[config.mk]
export PLATFORM = ihp-sg13g2
export DESIGN_NAME = regfile_sb
export DESIGN_NICKNAME = d
export VERILOG_FILES = /design/src/rtl/regfile_sb.sv
export SDC_FILE = /design/constraint.sdc
export NUM_CORES = 1
export LEC_CHECK = 0
export BUFFER_PORTS_ARGS = -buffer_cell sg13g2_buf_2
export CAP_MARGIN = 20
export CORE_MARGIN = 35
export CORE_UTILIZATION = 25
export CTS_BUF_LIST = sg13g2_buf_8 sg13g2_buf_16
export CTS_CLUSTER_DIAMETER = 40
export CTS_CLUSTER_SIZE = 8
export DETAILED_ROUTE_END_ITERATION = 12
export REMOVE_ABC_BUFFERS = 1
export SYNTH_ARGS = -nofsm -noshare
export SYNTH_HDL_FRONTEND = slang
export SYNTH_SLANG_ARGS = --single-unit
[constraint.sdc]
create_clock -name clk -period 1.5 [get_ports clk]
set_input_delay 0 -clock clk [delete_from_list [all_inputs] [get_ports clk]]
set_output_delay 0 -clock clk [all_outputs]
set_load 0.02 [all_outputs]
[src/rtl/regfile_sb.sv]
// Register file with 2 registered read ports, write-through bypass, busy scoreboard and post-reset clear sweep.
// Optional even-parity storage and read check when REGFILE_PARITY_EN is defined.
module regfile_sb #(
  parameter int unsigned DATAWIDTH = 32,
  parameter int unsigned REGCOUNT  = 32,
  parameter int unsigned ZERO_REG  = 1,
  localparam int unsigned ADDRW    = $clog2(REGCOUNT)
) (
  input  logic                 clk,
  input  logic                 rst_n,
  output logic                 ready,
  input  logic [ADDRW-1:0]     readReg1,
  input  logic [ADDRW-1:0]     readReg2,
  output logic [DATAWIDTH-1:0] readData1,
  output logic [DATAWIDTH-1:0] readData2,
  output logic                 busy1,
  output logic                 busy2,
  input  logic                 write,
  input  logic [ADDRW-1:0]     writeReg,
  input  logic [DATAWIDTH-1:0] writeData,
  input  logic                 issue,
  input  logic [ADDRW-1:0]     issueReg,
  input  logic                 flush
`ifdef REGFILE_PARITY_EN
  ,
  output logic                 parity_err
`endif
);

  localparam logic [0:0]       ST_INIT  = 1'b0;
  localparam logic [0:0]       ST_RUN   = 1'b1;
  localparam logic [ADDRW-1:0] LAST_IDX = ADDRW'(REGCOUNT - 1);

  logic [0:0]           r_state;
  logic [0:0]           w_state_nxt;
  logic [ADDRW-1:0]     r_idx;
  logic [DATAWIDTH-1:0] r_regs [REGCOUNT];
  logic [REGCOUNT-1:0]  r_busy;
  logic [REGCOUNT-1:0]  w_busy_nxt;

  logic w_run;
  logic w_we;
  logic w_iss;
  logic w_zero1;
  logic w_zero2;
  logic w_byp1;
  logic w_byp2;

  assign w_run   = (r_state == ST_RUN);
  assign w_zero1 = (ZERO_REG != 0) && (readReg1 == '0);
  assign w_zero2 = (ZERO_REG != 0) && (readReg2 == '0);
  assign w_we    = w_run && write && !((ZERO_REG != 0) && (writeReg == '0));
  assign w_iss   = w_run && issue && !((ZERO_REG != 0) && (issueReg == '0));
  assign w_byp1  = w_we && (writeReg == readReg1);
  assign w_byp2  = w_we && (writeReg == readReg2);

  // Clear sweep runs once after reset, then RUN is terminal
  always_comb begin
    w_state_nxt = r_state;
    case (r_state)
      ST_INIT: if (r_idx == LAST_IDX) w_state_nxt = ST_RUN;
      ST_RUN:  w_state_nxt = ST_RUN;
      default: w_state_nxt = ST_INIT;
    endcase
  end

  always_ff @(posedge clk or negedge rst_n) begin
    if (!rst_n) begin
      r_state <= ST_INIT;
      r_idx   <= '0;
      ready   <= 1'b0;
    end else begin
      r_state <= w_state_nxt;
      ready   <= (w_state_nxt == ST_RUN);
      if (r_state == ST_INIT) r_idx <= r_idx + 1'b1;
    end
  end

  // Issue is applied after the write clear so a same-cycle new producer wins
  always_comb begin
    w_busy_nxt = r_busy;
    if (w_run) begin
      if (flush) begin
        w_busy_nxt = '0;
      end else begin
        if (w_we)  w_busy_nxt[writeReg] = 1'b0;
        if (w_iss) w_busy_nxt[issueReg] = 1'b1;
      end
    end
  end

  always_ff @(posedge clk or negedge rst_n) begin
    if (!rst_n) r_busy <= '0;
    else        r_busy <= w_busy_nxt;
  end

  always_ff @(posedge clk) begin
    if (r_state == ST_INIT) r_regs[r_idx]   <= '0;
    else if (w_we)          r_regs[writeReg] <= writeData;
  end

`ifdef REGFILE_PARITY_EN
  logic r_par [REGCOUNT];
  logic w_perr1;
  logic w_perr2;

  always_ff @(posedge clk) begin
    if (r_state == ST_INIT) r_par[r_idx]   <= 1'b0;
    else if (w_we)          r_par[writeReg] <= ^writeData;
  end

  assign w_perr1 = !w_zero1 && !w_byp1 && ((^r_regs[readReg1]) != r_par[readReg1]);
  assign w_perr2 = !w_zero2 && !w_byp2 && ((^r_regs[readReg2]) != r_par[readReg2]);

  always_ff @(posedge clk or negedge rst_n) begin
    if (!rst_n) parity_err <= 1'b0;
    else        parity_err <= w_run && (w_perr1 || w_perr2);
  end
`endif

  // Read ports: bypass the in-flight write, busy shows the post-edge scoreboard
  always_ff @(posedge clk or negedge rst_n) begin
    if (!rst_n) begin
      readData1 <= '0;
      readData2 <= '0;
      busy1     <= 1'b0;
      busy2     <= 1'b0;
    end else begin
      readData1 <= (!w_run || w_zero1) ? '0 : (w_byp1 ? writeData : r_regs[readReg1]);
      readData2 <= (!w_run || w_zero2) ? '0 : (w_byp2 ? writeData : r_regs[readReg2]);
      busy1     <= w_run && !w_zero1 && w_busy_nxt[readReg1];
      busy2     <= w_run && !w_zero2 && w_busy_nxt[readReg2];
    end
  end

endmodule

Yosys cells after proc, flatten, opt, wreduce, memory -nomap -nowiden:

Memories as Yosys holds them, arrays and structs flattened.
Cells that the tools add are included.
Widths: inputs -> output; s select.

* $add $sub $neg: 1
* magnitude comparators: 6
* equality and inequality tests: 3
* mux-type cells: 27
* bitwise logic cells: 4
* reductions and logical operators: 24

Operator list (count)
* $mux 32: 11
* $and 32x32->32: 1
* $not 32->32: 1
* $or 32x32->32: 1
* $reduce_or 32->1: 1
* $lt 5x6->1 const B: 4
* $logic_not 5->1: 4
* $logic_and 1x1->1: 12
* $bmux 1 s5: 2
* $demux 1 s5: 2
* $eq 5x5->1: 2
* $ge 5x1->1 const B: 2
* $mux 1: 10
* $add 5x1->5 const B: 1
* $eq 5x5->1 const B: 1
* $logic_not 1->1: 5
* $mux 5: 1
* $logic_or 1x1->1: 2
* $pmux 1 s2: 1
* $not 1->1: 1

* flip-flop bits (word level): 104
* memory bits (writable): 1024
* input port bits: 57
* output and inout port bits: 67
* word-level logic and storage cells: 73
* memories: 1

Memory list
* r_regs: words 32, width 32, rd ports 2, clocked after Yosys merged registers in 0, wr ports 1, line 37 `logic [DATAWIDTH-1:0] r_regs [REGCOUNT];`

Depth between registers and ports, before layout:

Gate-level depths: netlist of the first run.

* word-level depth: 16
* depth in mapped cells: 13
* gate-level depth less buffers: 7

Least setup slack after synthesis of the first run:

Ideal clock, no wire load.

* path type: register -> register
* start point: register r_state
* end point: register busy2
* setup time: 0.127 ns
* arrival: 1.351 ns
* required time: 1.373 ns
* slack: 0.021 ns
* stages on the path, launching flop included: 11
* path through: dfrbpq_1 buf_16 buf_16 nor2b_2 buf_8 nand4_1 a22oi_1 inv_2 mux4_1 a221oi_1 nor4_2

* longest elaborated chain between the ends: 12

Ends and longest elaborated chain
* from (decl): line 34 `logic [0:0] r_state;`
* from (signal assigned): line 73 `r_state <= w_state_nxt;`
* $logic_and 1x1->1 (2 in series): line 52 `assign w_we = w_run && write && !((ZERO_REG != 0) && (writeReg == '0));`
* $mux 32: line 86 `if (w_we) w_busy_nxt[writeReg] = 1'b0;`
* $mux 32: line 83 `if (flush) begin`
* $mux 32: line 82 `if (w_run) begin`
* $or 32x32->32 (no line)
* $mux 32: line 87 `if (w_iss) w_busy_nxt[issueReg] = 1'b1;`
* $mux 32: line 83
* $mux 32 *: line 82
* via w_busy_nxt[4]: line 39 `logic [REGCOUNT-1:0] w_busy_nxt;`
* $bmux 1 s5 *: line 132 `busy2 <= w_run && !w_zero2 && w_busy_nxt[readReg2];`
* $mux 1 (not written as such) *: line 132
* $logic_and 1x1->1 *: line 132
* to (signal assigned): line 132
* to (decl): line 17 `output logic busy2,`

The timed path passes the listed nets; every way through them passes the cells marked *. The select of a mux whose other input is x is not followed.
A chain may end at the register's enable or synchronous reset.

Worst setup path in the final report of the first run:

* start point: register r_state
* end point: memory r_regs[9][10]

* longest elaborated chain between the ends: 7

Ends and longest elaborated chain
* $logic_and 1x1->1 (2 in series): line 52
* $mux 1: line 99 `else if (w_we) r_regs[writeReg] <= writeData;`
* $mux 1: line 98 `if (r_state == ST_INIT) r_regs[r_idx] <= '0;`
* $mux 1 (not written as such): line 99
* $reduce_or 32->1 (no line)
* $mux 32 (no line) (tied with other cells)
* to (decl): line 37

Several ways; a longest one is shown, not always the timed one.

==> reports/metrics.csv, run 1 <==
metric;value;unit
Power Dens Cells;636;mW/mm^2
starting DRC count in detailed routing;3235;
Total Routing Usage GR;6.57;%
Worst setup startpoint;r_state;
CTS tree;built;
FMAX;0.575;GHz
element type at the critical path end;register;
DIE WIDTH;743;microns
outcome;complete, but fails checks;
Via-to-Cell Ratio;6.50;
Mapped Area;0.113;sq mm
max-fanout violation count;1;
worst setup margin;-0.238;ns
DR vias;49200;
share of cells above drive strength 1;23.6;%
number of global-route vias before repair;48600;
Mapped Avg Cell Area;21.8;sq um
R2R Path Start;r_state;
fillcell total;26900;
Slew Limit Fails;0;
P_leak;19.9;uW
DR DRC count;0;
Critical Path End;r_regs[9][10];
routed length on Metal3;132000;microns
Routed Wire Length;299000;microns
Unique masters post-synth;42;
GPL Wtd Cong;0.482;
max_cap viols;0;
Final Net Count;7451;
Worst R2R Setup Slack;-0.24;ns
die height;743;microns
synth warn;1;
largest net degree at the start of global routing;17;
relative slew slack;85.3;%
Final ANT Viol Nets;0;
critical path class;register to register;
GRT overflow;0;
# H-tree levels;6;
Syn Inst Count;5194;
total placed cells including tap cells;6855;
CP Data Arrival Time;2.02;ns
wl on Metal2;154000;microns
CTS Buf Count;308;
period utilization;116;%
PortBufs;123;
ys flop type;dfrbpq_1;
wire length of the first global-routing pass;417000;microns
hold_ws;0.0813;ns
initial antenna violation count;7;
synthesized flop and latch total;1128;
clock tree sinks;1128;
drt wl/cell;39.6;microns
Metal4 wire length;12700;microns
I/O pin cnt;124;
Tap Count;0;
core area;0.450;sq mm
Critical Path Fanout Max;7;
clk slew on worst S/H paths;0.02;ns
RSZ-0062 raised after global routing;yes;
startpoint type of the worst setup path;register;
pin slew with the least headroom to its limit;0.369;ns
final setup TNS;-91.91;ns
FF-to-FF End;r_regs[9][10];
Longest Clk Path Bufs;4;
Worst Skew;0.0145;ns
failing checks;fanout limit, setup timing;
final hold violation count;0;
die area;0.552;sq mm
Rows;177;
DPL Wire Length;221000;microns
final core occ;34.9;%
worst vdd ir;34.4;mV
Clock Latency Late Sink;0.44;ns
Crit path required time;1.78;ns
register area share after synthesis;48.8;%
non-filler instance count after layout;7568;
clock root cell;buf_16;
drt pass-1 iters;5;
Worst Hold Class;input port to register;
Starting Density;25.1;%
clock period minus worst slack;1.74;ns
final setup fails;1028;
worst slack, placed;-0.348;ns
Layout area overhead;38.9;%
worst r2r path cells;13;
## state kept, by name (all words and copies together) (netlist names)
register,cells
r_regs,1024
r_busy,32
readData1,32
readData2,32
r_idx,5
busy1,1
busy2,1
r_state,1
## cells by family (layout without fill, tap and decap cells)
kind of cell           Yosys count  in the layout  synth area share (%)
buffers and inverters          647           1997                  7.85
XOR/XNOR                        15             15                 0.192
multiplexers                   842            842                  23.8
flip-flops                    1128           1128                  48.8
AO/OA/AOI/OAI                 1060           1060                  8.61
AND/OR/NAND/NOR               1501           1501                  10.7
other                            1           1025               0.00641
## metrics by stage
step,instance area (sq um),power [uW]
floorplan,112000,47100
global placement,130000,50200
CTS,153000,99500
finish,157000,100000
global route,157000,102000
detailed placement,131000,50300
## Yosys cell counts, types with 4 or more instances
master | n | share of area (%)
o21ai_1 | 1013 | 8.1
nor3_1 | 75 | 0.60
nor2b_1 | 12 | 0.096
nand4_1 | 26 | 0.25
buf_1 | 221 | 1.4
mux4_1 | 582 | 20
nor2_2 | 6 | 0.058
and3_1 | 5 | 0.056
a22oi_1 | 21 | 0.20
and4_1 | 10 | 0.13
nor4_1 | 12 | 0.12
buf_2 | 126 | 1.0
and2_1 | 61 | 0.49
nand2b_1 | 14 | 0.11
a221oi_1 | 9 | 0.12
buf_8 | 112 | 2.3
nand3_1 | 24 | 0.19
inv_1 | 22 | 0.11
or2_1 | 4 | 0.032
xor2_1 | 6 | 0.077
dfrbpq_1 | 1128 | 49
nand3b_1 | 4 | 0.045
mux2_1 | 260 | 4.2
or4_1 | 4 | 0.051
nor3_2 | 7 | 0.10
nor4_2 | 4 | 0.077
nand2_2 | 123 | 1.2
buf_16 | 32 | 1.3
nand2_1 | 957 | 6.1
xnor2_1 | 9 | 0.12
buf_4 | 131 | 1.7
a21oi_1 | 8 | 0.064
a21o_1 | 7 | 0.079
nor2_1 | 149 | 0.96
## how the worst min path moves through the flow
stage | startpoint | slack, ns | cells past startpoint | to
final | readReg1[3] | 0.08 | 4 | readData1[29]
after global routing | readReg1[3] | 0.02 | 4 | readData1[29]
after global placement | writeData[26] | 0.20 | 3 | readData2[26]
after CTS | readReg1[3] | 0.01 | 4 | readData1[29]
after floorplan | rst_n | 0.1 | 0 | busy1
after detailed placement | writeData[26] | 0.21 | 3 | readData2[26]
## layout by cell type, fill, tap and decap left out, types with 11 or more instances in the layout
master | synthesis | final
a22oi_1 | 21 | 21
and2_1 | 61 | 59
buf_1 | 221 | 402
buf_16 | 32 | 589
buf_2 | 126 | 315
buf_4 | 131 | 166
buf_8 | 112 | 352
dfrbpq_1 | 1128 | 1127
dlygate4sd3_1 | 0 | 49
inv_1 | 22 | 62
inv_2 | 2 | 40
inv_4 | 1 | 22
mux2_1 | 260 | 260
mux4_1 | 582 | 582
nand2_1 | 957 | 819
nand2_2 | 123 | 261
nand2b_1 | 14 | 14
nand3_1 | 24 | 24
nand4_1 | 26 | 26
nor2_1 | 149 | 144
nor2_2 | 6 | 11
nor2b_1 | 12 | 12
nor3_1 | 75 | 69
nor3_2 | 7 | 13
o21ai_1 | 1013 | 1013
tiehi | 1 | 1024
## layout make-up
class / instances / area (sq um) / share of cell area, %
Inverter: 25 / 147 / 0.0935
Multi-Input combinational cell: 3418 / 49600 / 31.6
Clock buffer: 384 / 16700 / 10.6
Antenna cell: 1 / 5.44 / 0.00346
Timing Repair Buffer: 1489 / 27300 / 17.4
Clock inverter: 99 / 720 / 0.458
Tie cell: 1024 / 7430 / 4.73
Sequential cell: 1128 / 55300 / 35.2
## routing by layer
| layer | global-route usage (%) | vias up | part of all wire [%] |
|---|---|---|---|
| Metal1 | - | 23900 | - |
| Metal2 | 15.7 | 23700 | 52 |
| Metal3 | 10.8 | 1601 | 44 |
| Metal4 | 0.184 | 16 | 4.2 |
| Metal5 | 0 | - | 0.031 |
## power by group
part           total, uW  internal [uW]  switching (uW)
combinational       7270           4000            3270
sequential         43400          42700             708
clock              49400          35800           13500
## repair_timing
action / 4_1_cts / 5_1_grt
hold buffers: 49 / 0
gates resized for setup: 320 / 348
pin swaps: 86 / 99
setup endpoints to repair: 1037 / 1063
endpoints found under the hold margin: 891 / 0
setup buffers: 104 / 94
## worst max-delay path: stages, from the launching register on
cell	delay (ns)
dfrbpq_2	0.25
and2_2	0.16
buf_2	0.10
or2_1	0.08
a22oi_1	0.14
nor3_2	0.16
buf_8	0.12
buf_8	0.07
nand2_2	0.06
buf_8	0.09
buf_16	0.09
buf_8	0.09
buf_8	0.07
o21ai_1	0.11
Power figures use the tool's default switching activity.
==> run 2, diff against run 1 <==
Settings changed: CORE_ASPECT_RATIO from default to 2, CORE_MARGIN 35 to default, PLACE_DENSITY_LB_ADDON from default to 0.12.
==> run 2 against run 1 <==
The flow finishes with violations (setup timing); non-clock buffer count is 201 higher; utilization is 0.27 points higher; power fell by 6.5%; combinational power is 7.4% higher; critical endpoint is now busy2; largest cell class unchanged.
==> reports/metrics.csv, run 2 (synthesis results as in run 1) <==
metric;value;unit;change
Worst R2R Setup Slack;-0.21;ns;+0.03 ns
P_leak;19.6;uW;-1.2%
share of cells above drive strength 1;24.4;%;+0.74 points
clock root cell;buf_16;;
Largest register FFs;1024;;unchanged
worst setup margin;-0.210;ns;+0.0284 ns
Final ANT Viol Nets;0;;unchanged
DR DRC count;0;;unchanged
clock period minus worst slack;1.71;ns;-0.0284 ns
FF-to-FF End;busy2;;
period utilization;114;%;-1.9 points
# H-tree levels;5;;-1
relative slew slack;85.3;%;about the same
drt pass-1 iters;5;;unchanged
Worst Hold Path EP;busy1;;
R2R Path Start;r_state;;
pin slew with the least headroom to its limit;0.369;ns;+0.000814 ns
Rows;251;;+42%
Longest Clk Path Bufs;4;;unchanged
number of global-route vias before repair;48600;;-0.11%
Buf/Inv on CP;6;;-1
CP Data Arrival Time;2.00;ns;-0.02 ns
delay-heaviest family, CP;buffers and inverters;;
outcome;complete, but fails checks;;
CTS tree;built;;
worst vdd ir;29.6;mV;-14%
max_cap viols;0;;unchanged
wl on Metal2;210000;microns;+36%
Final Net Count;7590;;+1.9%
Slew Limit Fails;0;;unchanged
RSZ-0062 raised after global routing;yes;;
largest net degree at the start of global routing;9;;-8
Total Routing Usage GR;8.77;%;+2.2 points
starting DRC count in detailed routing;2850;;-12%
startpoint type of the worst setup path;register;;
CTS Buf Count;246;;-20%
GPL Wtd Cong;0.457;;-5.2%
Metal4 wire length;9570;microns;-25%
Routed Wire Length;349000;microns;+17%
die height;986;microns;+33%
most frequent cells in the layout;dfrbpq_1 (1127), tiehi (1024), o21ai_1 (1013);;
clk slew on worst S/H paths;0.02;ns;about the same
failing checks;setup timing;;
DIE WIDTH;511;microns;-31%
fillcell total;28000;;+4.1%
wire length of the first global-routing pass;473000;microns;+14%
critical path's slowest cell;dfrbpq_2;;
worst r2r path cells;13;;unchanged
design area;0.159;sq mm;+0.98%
initial antenna violation count;11;;+4
Via-to-Cell Ratio;6.23;;-4.2%
Hold Crit Start;readReg1[2];;
final setup TNS;-63.48;ns;+28.43 ns
Worst setup startpoint;r_state;;
commonest non-fill, non-tap cell in the layout;dfrbpq_1;;
Placed Area;0.134;sq mm;+2.5%
GRT overflow;0;;unchanged
Worst Hold Class;input port to register;;
CP cell instances;buf_4 -> buf_8 -> nand2_2 -> buf_8 -> buf_1 -> nand2_1 -> o21ai_1 -> buf_2 -> buf_1 -> nand2b_1 -> and4_1 -> nor4_2 -> nor4_2;;
Starting Density;25.1;%;-0.052 points
critical path class;register to register;;
Critical Path Fanout Max;7;;unchanged
I/O pin cnt;124;;unchanged
core area;0.451;sq mm;+0.21%
element type at the critical path end;register;;
drt wl/cell;45.3;microns;+14%
Largest Register;r_regs;;
max-fanout violation count;0;;-1
Crit path required time;1.79;ns;about the same
routed length on Metal3;129000;microns;-2.4%
DPL Wire Length;278000;microns;+26%
Hold Path Cell Cnt;5;;+1
final hold violation count;0;;unchanged
Clock Latency Late Sink;0.44;ns;about the same
Worst Skew;0.0223;ns;+0.00774 ns
Power Dens Cells;589;mW/mm^2;-7.4%
PortBufs;123;;unchanged
die area;0.504;sq mm;-8.7%
final setup fails;957;;-6.9%
clock tree sinks;1128;;unchanged
FMAX;0.585;GHz;+1.7%
highest routed layer;Metal5;;
Slowest Stage Delay on Critical Path;0.21;ns;-0.04 ns
DR vias;48000;;-2.3%
Tap Count;0;;unchanged
Layout area overhead;40.3;%;
run 2: changes by cell type in the layout (fill, tap and decap cells not counted), sizes merged:
cell	change
dlygate4sd3	+37
buf	+98
inv	+9
antennanp	+1
run 2: worst reg2reg max path, delay by kind of cell (launching register included):
family	cells	stage delay, ns
compound gates	1	0.13
buf+inv	6	0.63
flops	1	0.21
simple gates	6	0.60
run 2: worst max-delay path by stage:
stage / to / slack (ns) / depth (start not counted)
after floorplan: r_regs[20][0] / -1.72 / 6
after global placement: r_regs[7][30] / -0.44 / 13
after detailed placement: readData2[1] / -0.93 / 13
after CTS: busy2 / -0.16 / 9
after global routing: r_regs[11][2] / -0.32 / 13
final: busy2 / -0.21 / 13
run 2: area by class of cell:
type | instances | area, sq um | share of cell area [%]
Timing Repair Buffer | 1690 | 31800 | 20.0
Inverter | 25 | 145 | 0.0915
Antenna cell | 2 | 10.9 | 0.00686
Tie cell | 1024 | 7430 | 4.68
Clock inverter | 108 | 827 | 0.521
Clock buffer | 318 | 13600 | 8.58
Sequential cell | 1128 | 55300 | 34.8
Multi-Input combinational cell | 3418 | 49600 | 31.3
run 2: metrics by stage:
step | instances | util [%] | hold WS (ns) | worst slack, ns | total power (uW)
after global placement | 7009 | 29.7 | 0.203 | -0.437 | 50900
final | 7713 | 35.2 | 0.191 | -0.210 | 93500
after floorplan | 5595 | - | 0.0970 | -1.72 | 47100
after CTS | 7641 | 34.5 | 0.00286 | -0.159 | 93700
after detailed placement | 7010 | 29.7 | 0.205 | -0.926 | 51000
after global routing | 7712 | 35.2 | 0.0117 | -0.316 | 95800
run 2: what timing repair did:
| action | in CTS | in global routing |
|---|---|---|
| hold buffers | 85 | 1 |
| resized for setup | 488 | 252 |
| endpoints found under the setup margin | 1073 | 1089 |
| pin swaps | 133 | 91 |
| hold endpoints to repair | 1141 | 1 |
| setup buffers | 130 | 83 |
run 2: power breakdown:
group | switching, uW | total (uW) | internal [uW]
Combinational | 3450 | 7810 | 4350
Sequential | 689 | 43300 | 42600
Clock | 13000 | 42300 | 29400
run 2: per-layer routing:
layer,GRT usage [%],vias up
Metal2,24.1,22900
Metal1,-,24200
Metal5,0,-
Metal3,11.8,872
Metal4,0.234,9
==> run 3, diff against run 2 <==
Settings changed: ABC_AREA from default to 1.
==> run 3 against run 2 <==
The flow finishes with violations (fanout limit, setup timing); global-route usage increased by 1.8 points; cell area grew 4.0%; synthesized cell count rose by 48%; routed wire length grew 29%; critical path depth increased by 7; clock skew increased by 0.0028 ns; sequential share of layout area down 1.3 points; flip-flop and latch count unchanged; first-iteration DRC count increased by 89%; clock power grew 6.6%; sequential power barely moved; largest power group is now the clock network.
==> reports/metrics.csv, run 3 <==
metric;value;unit;change
worst r2r path cells;15;;+2
outcome;complete, but fails checks;;
FMAX;0.584;GHz;-0.21%
Longest Clk Path Bufs;4;;unchanged
Largest register FFs;1024;;unchanged
clock tree sinks;1128;;unchanged
PortBufs;123;;unchanged
Mapped Area;0.120;sq mm;+5.9%
starting DRC count in detailed routing;5390;;+89%
critical path class;input port to register;;
Worst R2R Setup Slack;-0.15;ns;+0.06 ns
Slowest Stage Delay on Critical Path;0.36;ns;+0.15 ns
hold_ws;0.219;ns;+0.0272 ns
final core occ;34.6;%;-0.60 points
P_leak;20.7;uW;+5.5%
Slew Limit Fails;0;;unchanged
largest net degree at the start of global routing;9;;unchanged
final setup fails;902;;-5.7%
DR vias;66300;;+38%
pin slew with the least headroom to its limit;0.427;ns;+0.0579 ns
worst vdd ir;34.4;mV;+16%
max-fanout violation count;2;;+2
GRT overflow;0;;unchanged
commonest non-fill, non-tap cell in the layout;o21ai_1;;
Worst Hold Path EP;readData1[6];;
Placed Area;0.139;sq mm;+4.1%
DR DRC count;0;;unchanged
final hold violation count;0;;unchanged
register area share after synthesis;46.1;%;-2.7 points
failing checks;fanout limit, setup timing;;
Worst setup startpoint;writeReg[3];;
ys flop type;dfrbpq_1;;
R2R Path Start;r_state;;
core area;0.477;sq mm;+5.8%
Tap Count;0;;unchanged
Layout area overhead;37.8;%;
DIE WIDTH;524;microns;+2.7%
CTS tree;built;;
Starting Density;25.1;%;about the same
GPL Wtd Cong;0.499;;+9.4%
element type at the critical path end;register;;
Largest Register;r_regs;;
critical path's slowest cell;dlygate4sd3_1;;
most numerous cell in the Yosys netlist;o21ai_1;;
Hold Crit Start;readReg1[4];;
CP cell instances;dlygate4sd3_1 -> buf_2 -> nor2_1 -> nand3_1 -> nor2b_2 -> buf_8 -> inv_16 -> a21oi_2 -> buf_2 -> inv_4 -> nand2_2 -> nor2_2 -> buf_8 -> nand2_2 -> buf_2 -> buf_8 -> buf_16 -> buf_4 -> buf_1 -> o21ai_1;;
clk slew on worst S/H paths;0.03;ns;about the same
share of cells above drive strength 1;20.8;%;-3.6 points
number of global-route vias before repair;63000;;+30%
Yosys top cell area share;46.1;%;-2.7 points
clock root cell;buf_16;;
wire length of the first global-routing pass;604000;microns;+28%
Routed Wire Length;451000;microns;+29%
# H-tree levels;5;;unchanged
Power Dens Cells;579;mW/mm^2;-1.7%
Rows;258;;+2.8%
Final ANT Viol Nets;0;;unchanged
clock period minus worst slack;1.71;ns;+0.00362 ns
Crit path required time;1.79;ns;about the same
Syn Inst Count;7687;;+48%
final setup TNS;-74.64;ns;-11.16 ns
Final Net Count;10400;;+36%
drt wl/cell;43.0;microns;-5.0%
synth top area cells;dfrbpq_1 (46%), o21ai_1 (15%), nand2_1 (8.1%), buf_16 (7.1%), a21oi_1 (6.4%);;
Critical Path Fanout Max;7;;unchanged
initial antenna violation count;21;;+10
I/O pin cnt;124;;unchanged
CTS Buf Count;259;;+5.3%
FF-to-FF End;r_regs[19][21];;
worst setup margin;-0.213;ns;-0.00362 ns
Worst Hold Class;input port to register;;
area leader, netlist;dfrbpq_1;;
relative slew slack;83.0;%;-2.3 points
period utilization;114;%;+0.24 points
drt pass-1 iters;5;;unchanged
Unique masters post-synth;36;;-14%
design area;0.165;sq mm;+4.0%
routed length on Metal3;178000;microns;+38%
RSZ-0062 raised after global routing;yes;;
die height;1010;microns;+2.8%
Mapped Avg Cell Area;15.6;sq um;-28%
Total Routing Usage GR;10.6;%;+1.8 points
Worst Skew;0.0251;ns;+0.00284 ns
Via-to-Cell Ratio;6.33;;+1.6%
CP Data Arrival Time;2.01;ns;about the same
DPL Wire Length;355000;microns;+28%
total placed cells including tap cells;9780;;+40%
Hold Path Cell Cnt;6;;+1
die area;0.532;sq mm;+5.6%
wl on Metal2;245000;microns;+17%
Post-synth top cells;o21ai_1 (1924), nand2_1 (1331), dfrbpq_1 (1128);;
Metal4 wire length;27700;microns;+190%
non-filler instance count after layout;10500;;+36%
startpoint type of the worst setup path;input port;;
synth warn;1;;unchanged
most frequent cells in the layout;o21ai_1 (1924), nand2_1 (1267), dfrbpq_1 (1127);;
synthesized flop and latch total;1128;;unchanged
max_cap viols;0;;unchanged
Clock Latency Late Sink;0.45;ns;about the same
[run 3: changes by cell type in the layout (fill, tap and decap cells not counted), moves of 330 or more]
cell     previous run  this run
o21ai_1          1013      1924
a21oi_1             8       837
mux4_1            582         0
nand2_1           878      1267
inv_1              58       443
a22oi_1            21       351
[run 3: through the flow]
step / power, uW / worst slack, ns
after global placement: 50400 / -0.476
after global routing: 98000 / -0.243
after CTS: 95700 / -0.104
after detailed placement: 50400 / -0.603
after floorplan: 45900 / -4.84
final: 95600 / -0.213
[run 3: cells by family after synthesis]
logic type	Yosys count	share of synthesized area, %
multiplexers	12	0.182
AND/OR/NAND/NOR	2001	13.5
buffers and inverters	1232	13.9
XOR/XNOR	15	0.182
other	1	0.00606
AO/OA/AOI/OAI	3298	26.1
flip-flops	1128	46.1
[run 3: critical path: cells and delay by family]
kind | cells | cell delay, ns
buffers and inverters | 12 | 1.22
AND/OR/NAND/NOR | 6 | 0.59
AO/OA/AOI/OAI | 2 | 0.18
[run 3: power by group]
group	total [uW]	switching [uW]	internal, uW
sequential	43000	653	42400
combinational	7530	4510	3010
clock	45100	13500	31500
[run 3: final cells by class]
cell class / instances / area (sq um)
fill: 31100 / 312000
sequential: 1128 / 55300
multi-input combinational: 5326 / 48100
timing repair buffer: 2136 / 36400
clock buffer: 338 / 14600
tie: 1024 / 7430
inverter: 423 / 2380
clock inverter: 100 / 773
antenna: 10 / 54.4
[run 3: routing by layer]
layer   vias up  track usage, %  share of wire, %
Metal1    31700               -                 -
Metal4       25           0.861               6.2
Metal3     2640            15.3                39
Metal2    31900            27.4                54
Metal5        -               0             0.029
[run 3: worst max-delay path by stage]
stage                                end  slack [ns]  depth (start not counted)
final                       r_regs[8][0]       -0.21                         20
after global routing      r_regs[18][14]       -0.24                         13
after CTS                  r_regs[8][20]       -0.10                         12
after detailed placement   readData2[27]       -0.60                         15
after global placement     readData2[24]       -0.48                         12
after floorplan             readData2[7]       -4.84                          9
[run 3: repair_timing]
| item | in CTS | in global routing |
|---|---|---|
| setup buffers | 102 | 106 |
| setup endpoints to repair | 819 | 1061 |
| hold endpoints to repair | 1091 | 1 |
| pin swaps | 53 | 91 |
| hold buffers | 92 | 1 |
| gates resized for setup | 265 | 388 |
